===== src/rtl/fetch_pkg.sv =====
// Fetch stage shared types and constants.
// State encoding plus instruction field layout.
package fetch_pkg;

  localparam int PC_W    = 8;
  localparam int INSTR_W = 24;
  localparam int OPC_MSB = 23;
  localparam int OPC_LSB = 16;

  localparam logic [OPC_MSB-OPC_LSB:0] HALT_OPC = 8'hFF;
  localparam logic [PC_W-1:0]          RESET_PC = 8'h00;

  typedef enum logic {
    RUN    = 1'b0,
    HALTED = 1'b1
  } fetch_state_e;

endpackage


===== src/rtl/fetch_if_id_reg.sv =====
// IF/ID pipeline register: valid/ready slot with
// load, flush and consume controls.
module fetch_if_id_reg #(
  parameter int PC_W    = 8,
  parameter int INSTR_W = 24
) (
  input  logic               clk,
  input  logic               rst,
  input  logic               i_load,
  input  logic               i_flush,
  input  logic               i_clear,
  input  logic [PC_W-1:0]    i_pc,
  input  logic [INSTR_W-1:0] i_instr,
  output logic               o_valid,
  output logic [PC_W-1:0]    o_pc,
  output logic [INSTR_W-1:0] o_instr
);

  logic               r_valid;
  logic [PC_W-1:0]    r_pc;
  logic [INSTR_W-1:0] r_instr;

  always_ff @(posedge clk) begin
    if (rst) begin
      r_valid <= 1'b0;
      r_pc    <= '0;
      r_instr <= '0;
    end else if (i_flush) begin
      r_valid <= 1'b0;
    end else if (i_load) begin
      r_valid <= 1'b1;
      r_pc    <= i_pc;
      r_instr <= i_instr;
    end else if (i_clear) begin
      r_valid <= 1'b0;
    end
  end

  assign o_valid = r_valid;
  assign o_pc    = r_pc;
  assign o_instr = r_instr;

endmodule


===== src/rtl/fetch_unit.sv =====
// Instruction fetch stage: PC register, next-PC mux,
// RUN/HALTED FSM and IF/ID register toward decode.
module fetch_unit
  import fetch_pkg::*;
(
  input  logic               clk,
  input  logic               rst,
  output logic [PC_W-1:0]    imem_pc,
  input  logic [INSTR_W-1:0] imem_instr,
  input  logic               redirect_valid,
  input  logic [PC_W-1:0]    redirect_pc,
  output logic               dec_valid,
  input  logic               dec_ready,
  output logic [INSTR_W-1:0] dec_instr,
  output logic [PC_W-1:0]    dec_pc,
  output logic               halted
);

  logic [PC_W-1:0] r_pc;
  fetch_state_e    r_state;

  logic w_run;
  logic w_adv;
  logic w_load;
  logic w_clear;
  logic w_halt_opc;

  assign w_run      = (r_state == RUN);
  assign w_adv      = !dec_valid || dec_ready;
  assign w_load     = w_run && w_adv && !redirect_valid;
  assign w_clear    = !w_run && dec_valid && dec_ready;
  assign w_halt_opc = (imem_instr[OPC_MSB:OPC_LSB] == HALT_OPC);

  // HALT word is still delivered, but the PC parks on it.
  always_ff @(posedge clk) begin
    if (rst) begin
      r_pc    <= RESET_PC;
      r_state <= RUN;
    end else if (redirect_valid) begin
      r_pc    <= redirect_pc;
      r_state <= RUN;
    end else if (w_load) begin
      if (w_halt_opc) begin
        r_state <= HALTED;
      end else begin
        r_pc <= r_pc + PC_W'(1);
      end
    end
  end

  fetch_if_id_reg #(
    .PC_W    (PC_W),
    .INSTR_W (INSTR_W)
  ) u_if_id (
    .clk     (clk),
    .rst     (rst),
    .i_load  (w_load),
    .i_flush (redirect_valid),
    .i_clear (w_clear),
    .i_pc    (r_pc),
    .i_instr (imem_instr),
    .o_valid (dec_valid),
    .o_pc    (dec_pc),
    .o_instr (dec_instr)
  );

  assign imem_pc = r_pc;
  assign halted  = (r_state == HALTED);

endmodule


===== config.mk =====
export PLATFORM = asap7
export DESIGN_NAME = fetch_unit
export DESIGN_NICKNAME = d
export VERILOG_FILES = /design/src/rtl/fetch_pkg.sv /design/src/rtl/fetch_if_id_reg.sv /design/src/rtl/fetch_unit.sv
export SDC_FILE = /design/constraint.sdc
export NUM_CORES = 1
export LEC_CHECK = 0
export ABC_AREA = 1
export BUFFER_PORTS_ARGS = -buffer_cell BUFx2_ASAP7_75t_R
export CAP_MARGIN = 20
export CORE_MARGIN = 1.2
export CORE_UTILIZATION = 56
export CORNER = BC
export DETAILED_ROUTE_END_ITERATION = 7
export PLACE_DENSITY = 0.87
export SETUP_SLACK_MARGIN = 15.0
export SYNTH_ARGS = -nofsm -noshare
export SYNTH_HDL_FRONTEND = slang
export SYNTH_SLANG_ARGS = --single-unit

===== constraint.sdc =====
# times in ps, capacitances in fF
create_clock -name clk -period 265 [get_ports clk]
set_input_delay 26.5 -clock clk [delete_from_list [all_inputs] [get_ports clk]]
set_output_delay 26.5 -clock clk [all_outputs]
set_load 2 [all_outputs]

Yosys cells after proc, flatten, opt, wreduce, memory -nomap -nowiden
Cells that the tools add are included.
{"block": "word_totals", "output_inout_bits": 42, "regBits": 42}
{"block": "classes", "bitwise_logic": 2, "mux": 5, "n_reduce_logical": 13, "n_eq_ne": 2, "n_addsub": 1}
{"cell": "8-bit two-way mux", "count": 3}
{"cell": "8-bit by 1-bit adder with 8-bit output (second input constant)", "count": 1}
{"cell": "8-bit == test (second input constant)", "count": 1}
{"cell": "2-bit AND reduction", "count": 3}
{"cell": "1-bit logical AND", "count": 4}
{"cell": "2-bit nonzero test", "count": 2}
{"cell": "1-bit logical NOT", "count": 2}
{"cell": "1-bit two-way mux", "count": 2}
{"cell": "2-bit != test (second input constant)", "count": 1}
{"cell": "1-bit NOT", "count": 2}
{"cell": "2-bit OR reduction", "count": 1}
{"cell": "1-bit logical OR", "count": 1}

Depth between registers and ports, before layout
Gate-level depths: netlist of the first run.
{"block": "depth", "ltp_word": 6, "depth_mapped": 7, "mapped_depth_nobuf": 7}

Cells and area by module
Synthesis of the first run repeated with hierarchy kept, for this count alone.
{"block": "hier_totals", "hier_cells": 292, "area_unflattened_um2": 41.582}
{"module": "fetch_if_id_reg", "area_per_inst_um2": 29.729, "n_inst": 1, "cells_each": 186}
{"module": "fetch_unit", "area_per_inst_um2": 11.854, "n_inst": 1, "cells_each": 106}

Worst setup path after synthesis of the first run
No wires, ideal clock.
{"block": "synth_timing", "path_kind": "flip-flop to flip-flop", "startpoint": "register r_pc[1], in the netlist imem_pc[1]", "endpoint": "register r_pc[5], in the netlist imem_pc[5]", "period_less_slack_ps": 150.4, "path_stages_with_launch": 8, "setup_time_ps": 15.1, "t_arrival_ps": 135.3, "required_time_ps": 249.9, "path_slack_ps": 114.6, "path_buffers": 0, "cell_sequence": "DFFHQNx1 NOR2x1 AND2x2 INVx2 NOR2x1 NOR2x1 OAI21x1 AOI21x1"}
{"block": "synth_between", "elab_chain_cells": 4}
{"element": "from (decl)", "line_no": "fetch_unit.sv:19", "text": "logic [PC_W-1:0] r_pc;"}
{"element": "from (signal assigned)", "line_no": "fetch_unit.sv:40", "text": "r_pc <= redirect_pc;"}
{"element": "from (signal assigned)", "line_no": "fetch_unit.sv:46", "text": "r_pc <= r_pc + PC_W'(1);"}
{"element": "8-bit by 1-bit adder with 8-bit output", "line_no": "fetch_unit.sv:46"}
{"element": "8-bit two-way mux", "line_no": "fetch_unit.sv:43", "text": "if (w_halt_opc) begin"}
{"element": "8-bit two-way mux", "line_no": "fetch_unit.sv:42", "text": "end else if (w_load) begin"}
{"element": "8-bit two-way mux", "line_no": "fetch_unit.sv:39", "text": "end else if (redirect_valid) begin"}
Every way passes these cells. The select of a mux whose other input is x is not followed.
A chain may end at the register's enable or synchronous reset.

Final worst setup path of the first run
{"block": "layout_timing", "startpoint": "register r_state, in the netlist halted", "endpoint": "register r_pc[4], in the netlist imem_pc[4]"}
{"block": "layout_between", "elab_chain_cells": 5}
{"element": "from (decl)", "line_no": "fetch_unit.sv:20", "text": "fetch_state_e r_state;"}
{"element": "from (signal assigned)", "line_no": "fetch_unit.sv:38", "text": "r_state <= RUN;"}
{"element": "from (signal assigned)", "line_no": "fetch_unit.sv:41", "text": "r_state <= RUN;"}
{"element": "from (signal assigned)", "line_no": "fetch_unit.sv:44", "text": "r_state <= HALTED;"}
{"element": "1-bit NOT", "line_no": "fetch_unit.sv:28", "text": "assign w_run = (r_state == RUN);"}
{"element": "1-bit logical AND (2 in a row)", "line_no": "fetch_unit.sv:30", "text": "assign w_load = w_run && w_adv && !redirect_valid;"}
{"element": "2-bit nonzero test (no line)"}
{"element": "2-bit AND reduction (no line)"}
Every way passes these cells.

==> results of run 1 <==
worst max-delay path, stage by stage (launching register included):
cell	delay [ps]
DFFHQNx1	50
OAI21x1	19
NOR2x2	36
OAI21x1	35
NOR2x1	16
OAI21x1	11
AOI21x1	9
metal layers:
metal	vias up	wire length, um	global-route usage (%)
M6	0	0	0
M4	49	58	3.664
M5	0	41	3.801
M7	-	0	0
M3	126	247	13.70
M1	943	-	-
M2	1124	220	15.16
flip-flops by register name, summed over array words and instances (netlist names):
name,count
u_if_id.o_instr,24
imem_pc,8
u_if_id.o_pc,8
halted,1
u_if_id.o_valid,1
synth_stat cells, types with 4 or more instances:
cell type / count
BUFx12f: 4
INVx1: 71
NAND2x1: 47
DFFHQNx1: 42
AND2x2: 7
AOI21x1: 15
NOR2x1: 13
BUFx3: 4
OA211x2: 32
OAI21x1: 7
per-stage QoR:
stage | util, % | total power, mW | area [um2] | hold slack (ps)
floorplan | - | 0.3650 | 30.73 | 36.26
global placement | 70.70 | 0.3943 | 36.45 | 39.97
detailed placement | 70.70 | 0.3959 | 36.45 | 40.95
CTS | 72.37 | 0.5308 | 37.31 | 8.420
global route | 72.37 | 0.5438 | 37.31 | 8.685
finish | 72.37 | 0.5290 | 37.31 | 9.397
timing repair:
item / in CTS / in global routing
endpoints found under the setup margin: 0 / 0
hold buffers: 1 / 0
hold endpoints to repair: 1 / 0
resized for setup: 0 / 0
area by class of cell:
class / count / area [um2] / share of cell area, %
inverters: 74 / 3.281 / 8.793
flip-flops and latches: 42 / 12.25 / 32.83
repair buffers: 81 / 6.007 / 16.10
multi-input cells: 133 / 13.47 / 36.11
well taps: 52 / 1.516 / 4.064
clock buffers: 8 / 0.7873 / 2.110
report_power, final:
part	leakage, nW	total (mW)	switching (mW)	internal, mW
combinational	14.5	0.120	0.0638	0.0564
sequential	6.76	0.266	0.00868	0.258
clock	0.576	0.142	0.0776	0.0649
total	21.8	0.529	0.150	0.379
worst max-delay path by stage:
stage / from / end / slack, ps / depth (start not counted)
after floorplan: imem_pc[1]$_SDFFE_PP0P_ / imem_pc[5]$_SDFFE_PP0P_ / 115 / 7
after global placement: u_if_id.o_valid$_SDFFE_PP0P_ / u_if_id.o_instr[5]$_SDFFE_PP0P_ / 81 / 5
after detailed placement: halted$_SDFFE_PP0P_ / imem_pc[4]$_SDFFE_PP0P_ / 78 / 6
after CTS: halted$_SDFFE_PP0P_ / imem_pc[4]$_SDFFE_PP0P_ / 74 / 6
after global routing: halted$_SDFFE_PP0P_ / imem_pc[4]$_SDFFE_PP0P_ / 63 / 6
final: halted$_SDFFE_PP0P_ / imem_pc[4]$_SDFFE_PP0P_ / 75 / 6
kinds of logic (layout without fill, tap and decap cells):
family                 Yosys count  in the layout  synth area share [%]
XOR/XNOR                         1              1                0.5218
flip-flops                      42             42                 39.85
buffers and inverters           86            163                 16.32
AO/OA/AOI/OAI                   60             60                 22.34
AND/OR/NAND/NOR                 72             72                 20.97
cell usage in the layout (no fill, tap or decap), drive strengths merged, types with 7 or more instances in the layout:
cell type,n
NAND2,48
DFFHQN,42
OA211,32
NOR2,14
AOI21,15
OAI21,7
AND2,7
BUF,89
INV,74
==> results.py, run 1 <==
metrics = {
    "drt": {
        "vias_per_cell": 5.749,
        "drc": 0,
        "routed_wirelength_um": 568,
        "wl_per_cell_um": 1.456,
        "drtIter0Drc": 14,
        "drtAntennaViolNets": 0,
        "via_count": 2242,
        "firstDrtPassIters": 2,
    },
    "global_route": {
        "grt_max_degree": 27,
        "grt-ovfl-total": 0,
        "grt_first_pass_wirelength_um": 937,
        "globalRouteTotalUtil_pct": 7.394,
        "grt_pass1_vias": 2188,
    },
    "worst_hold_path": {
        "hold_path_class": "in -> reg",
        "min-delay-start": "redirect_pc[0]",
        "holdPathEnd": "imem_pc[0]$_SDFFE_PP0P_",
        "holdPathStages": 4,
    },
    "critical_path": {
        "arrival_ps": 220,
        "critical_path_peak_fanout": 21,
        "reg2reg_slack_ps": 75,
        "start_kind": "flip-flop",
        "worst-r2r-cell-count": 6,
        "r2r_end": "imem_pc[4]$_SDFFE_PP0P_",
        "reg2reg_from": "halted$_SDFFE_PP0P_",
        "crit_required_ps": 294,
        "critPathKind": "reg -> reg",
        "endpoint_kind": "flip-flop",
    },
    "run_status": {
        "status": "finished clean",
    },
    "sta": {
        "finalCriticalPeriod_ps": 190.3,
        "slew_headroom_pct": 76.11,
        "layout_setup_ws_ps": 74.65,
        "final_hold_viol_count": 0,
        "fin_skew_ps": 3.333,
        "setup_tns_ps": 0,
        "worst_slew_pin_slew_ps": 76.45,
        "finalCritPeriodShare_pct": 71.83,
        "setup_viol": 0,
        "rsz0062_at_grt": "no",
        "max_freq_mhz": 5254,
        "slew_viol_final": 0,
    },
    "synthesis": {
        "ys_warn_count": 1,
        "syn_nets": 297,
        "synthTopCellsByArea": "DFFHQNx1 (40%), NAND2x1 (13%), OA211x2 (12%)",
        "synth_cells": 261,
        "synth.largest_area_cell": "DFFHQNx1",
        "ys.flop_type": "DFFHQNx1",
        "async_flop_share_pct": 0,
        "synth.distinct_cells": 21,
        "avgSynthCellArea_um2": 0.1178,
        "ys_seq_area_share_pct": 39.85,
        "synth_top_area_share_pct": 39.85,
        "synth-seq-cells": 42,
        "syn_area_um2": 30.74,
    },
    "cts": {
        "clkTransAtPathRegs_ps": 28,
        "cts_setup_buffers": 0,
        "cts_tree": "built",
        "cts_buffers": 5,
        "clock_path_buffers": 2,
        "htree_levels": 2,
        "numClockSinks": 42,
        "clk_latency_ps": 40,
        "root_buffer": "BUFx2",
    },
    "finish": {
        "drive_gt1_share_pct": 41.12,
        "n_fill_cell": 326,
        "fin_cells": 390,
        "layout.nets": 373,
        "syn2layout_area_growth_pct": 21.39,
        "diodes": 0,
    },
    "power_and_ir_drop": {
        "power_density_nw_per_um2": 14180,
        "ir_worst_vdd_mv": 3.531,
        "leakage_nw": 21.83,
    },
    "floorplan": {
        "die_h_um": 9.808,
        "die-area_um2": 96.20,
        "num_io_pins": 78,
        "rows": 26,
        "initial_core_util_pct": 59.62,
        "die_w_um": 9.808,
        "core_um2": 51.55,
    },
    "placement": {
        "place.gp.congestion": 0.5129,
        "dp.cells": 381,
        "io_buffers": 77,
        "dp_hpwl_um": 446.2,
        "dpl_worst_slack_ps": 78.05,
    },
    "job": {
        "cap_violations": 0,
    },
}
Note: power is estimated with default switching activity, not from simulation.
==> inputs of run 2 (changes only) <==
Settings changed: CORE_UTILIZATION 56 to 47, PLACE_DENSITY 0.87 to 0.78.
Clock period 265 ps to 160 ps, I/O delays scaled along.
==> run 2 against run 1 <==
Non-clock buffer count is 27 higher. Combinational power grew 89%. Register-to-register slack worse by 67 ps. Sequential cell count is the same. Sequential power is 65% higher. Clock power is 86% higher. Global-route usage shrank 0.71 points. Setup slack lost 67 ps. Highest routed layer unchanged. Fmax is 25% higher. Sequential share of layout area down 2.5 points. Total power grew 76%. Largest cell class unchanged.
==> results.py, run 2 (synthesis gave the netlist of run 1 again) <==
metrics = {
    "cts": {
        "clkTransAtPathRegs_ps": 29,
        "clk_latency_ps": 40,
        "cts_buffers": 5,
        "numClockSinks": 42,
        "root_buffer": "BUFx2",
        "cts_tree": "built",
        "htree_levels": 2,
        "clock_path_buffers": 2,
    },
    "global_route": {
        "grt_first_pass_wirelength_um": 961,
        "grt_max_degree": 36,
        "use_m4_pct": 2.777,
        "use_m2_pct": 13.58,
        "grt_busiest_layer": "M2",
        "m3_usage_pct": 12.62,
        "grt-ovfl-total": 0,
        "grt_pass1_vias": 2264,
        "globalRouteTotalUtil_pct": 6.688,
    },
    "critical_path": {
        "start_kind": "flip-flop",
        "endpoint_kind": "flip-flop",
        "crit_family": "flip-flops",
        "crit_required_ps": 192,
        "critPathKind": "reg -> reg",
        "cp_slowest_cell": "DFFHQNx1",
        "critical_path_peak_fanout": 29,
        "max_stage_delay_ps": 44,
        "worst-r2r-cell-count": 5,
        "reg2reg_slack_ps": 8,
        "crit_chain": "OAI21x1 -> NOR2x2 -> BUFx10 -> NAND2x1 -> OA211x2",
        "reg2reg_from": "u_if_id.o_valid$_SDFFE_PP0P_",
        "path_buf_inv": 1,
        "r2r_end": "u_if_id.o_instr[0]$_SDFFE_PP0P_",
        "arrival_ps": 184,
    },
    "floorplan": {
        "num_io_pins": 78,
        "die_h_um": 10.49,
        "initial_core_util_pct": 49.12,
        "die_w_um": 10.49,
        "die-area_um2": 110.0,
        "core_um2": 62.58,
        "rows": 29,
    },
    "finish": {
        "drive_gt1_share_pct": 46.85,
        "syn2layout_area_growth_pct": 31.59,
        "diodes": 0,
        "fin_cells": 423,
        "multi_input_comb_area_um2": 13.65,
        "fin_area_um2": 40.44,
        "register_area_um2": 12.25,
        "final_common_cell": "BUFx2",
        "layout.nets": 400,
        "n_fill_cell": 332,
        "layout_common_cells": "BUFx2 (89), INVx1 (68), NAND2x1 (45)",
        "largest_reg_flops": 24,
    },
    "sta": {
        "slew_headroom_pct": 84.35,
        "worst_slew_pin_slew_ps": 50.07,
        "setup_viol": 0,
        "layout_setup_ws_ps": 7.587,
        "finalCritPeriodShare_pct": 95.26,
        "max_freq_mhz": 6561,
        "slew_viol_final": 0,
        "rsz0062_at_grt": "yes",
        "setup_tns_ps": 0,
        "final_hold_viol_count": 0,
        "finalCriticalPeriod_ps": 152.4,
        "fin_skew_ps": 3.362,
    },
    "drt": {
        "drc": 0,
        "vias_per_cell": 5.553,
        "routed_wirelength_um": 585,
        "via_count": 2349,
        "drtAntennaViolNets": 0,
        "wl_per_cell_um": 1.383,
        "drtIter0Drc": 73,
        "firstDrtPassIters": 4,
    },
    "worst_hold_path": {
        "holdPathEnd": "u_if_id.o_valid$_SDFFE_PP0P_",
        "min-delay-start": "dec_ready",
        "hold_path_class": "in -> reg",
        "holdPathStages": 4,
    },
    "placement": {
        "place.gp.congestion": 0.5137,
        "dp_hpwl_um": 444.4,
        "dp.cells": 393,
        "dpl_worst_slack_ps": 5.380,
        "io_buffers": 77,
        "placed_area_um2": 37.44,
    },
    "power_and_ir_drop": {
        "power_density_nw_per_um2": 22990,
        "ir_worst_vdd_mv": 4.543,
        "leakage_nw": 24.98,
    },
    "job": {
        "cap_violations": 0,
    },
    "run_status": {
        "status": "finished clean",
    },
}
==> run 2: worst max-delay path by stage <==
stage,cells after the start,start,slack (ps),to
after floorplan,6,u_if_id.o_valid$_SDFFE_PP0P_,11,u_if_id.o_pc[2]$_SDFFE_PP0P_
after global placement,5,u_if_id.o_valid$_SDFFE_PP0P_,9,u_if_id.o_instr[6]$_SDFFE_PP0P_
after detailed placement,5,u_if_id.o_valid$_SDFFE_PP0P_,5,u_if_id.o_instr[3]$_SDFFE_PP0P_
after CTS,6,halted$_SDFFE_PP0P_,10,imem_pc[5]$_SDFFE_PP0P_
after global routing,6,halted$_SDFFE_PP0P_,2,imem_pc[5]$_SDFFE_PP0P_
final,5,u_if_id.o_valid$_SDFFE_PP0P_,8,u_if_id.o_instr[0]$_SDFFE_PP0P_
==> run 2: final cells by class <==
cell class,count,area share [%]
Multi-Input combinational cell,133,33.74
Sequential cell,42,30.28
Timing Repair Buffer,108,21.34
Inverter,74,8.219
Tap cell,58,4.182
Clock buffer,7,2.055
Clock inverter,1,0.1802
==> run 2: worst min-delay path, delay by kind of cell <==
kind / cells / cell delay (ps)
buffers and inverters: 2 / 16
AND/OR/NAND/NOR: 1 / 13
AO/OA/AOI/OAI: 1 / 12
==> run 2: metal layers <==
metal | wire length (um) | vias to the layer above
M1 | - | 997
M2 | 234 | 1189
M3 | 255 | 118
M4 | 48 | 45
M5 | 47 | 0
M6 | 0 | 0
M7 | 0 | -
==> run 2: repair_timing <==
item | 4_1_cts | 5_1_grt
setup buffers | 8 | 4
pin swaps | 3 | 2
resized for setup | 2 | 9
endpoints found under the hold margin | 8 | 0
hold buffers | 10 | 0
setup endpoints to repair | 41 | 48
==> run 2: report_power, final <==
| part | leakage, nW | total [mW] | switching [mW] | internal (mW) |
|---|---|---|---|---|
| clock | 0.723 | 0.264 | 0.134 | 0.131 |
| sequential | 6.76 | 0.438 | 0.0115 | 0.427 |
| combinational | 17.5 | 0.227 | 0.114 | 0.113 |
| total | 25.0 | 0.930 | 0.260 | 0.670 |
==> run 2: through the flow <==
step	utilization [%]	power, mW	hold WS, ps
after floorplan	-	0.6060	25.76
after global placement	59.83	0.6605	33.70
after detailed placement	59.83	0.6624	33.79
after CTS	63.65	0.9304	2.125
after global routing	64.63	0.9588	1.824
final	64.63	0.9297	3.387
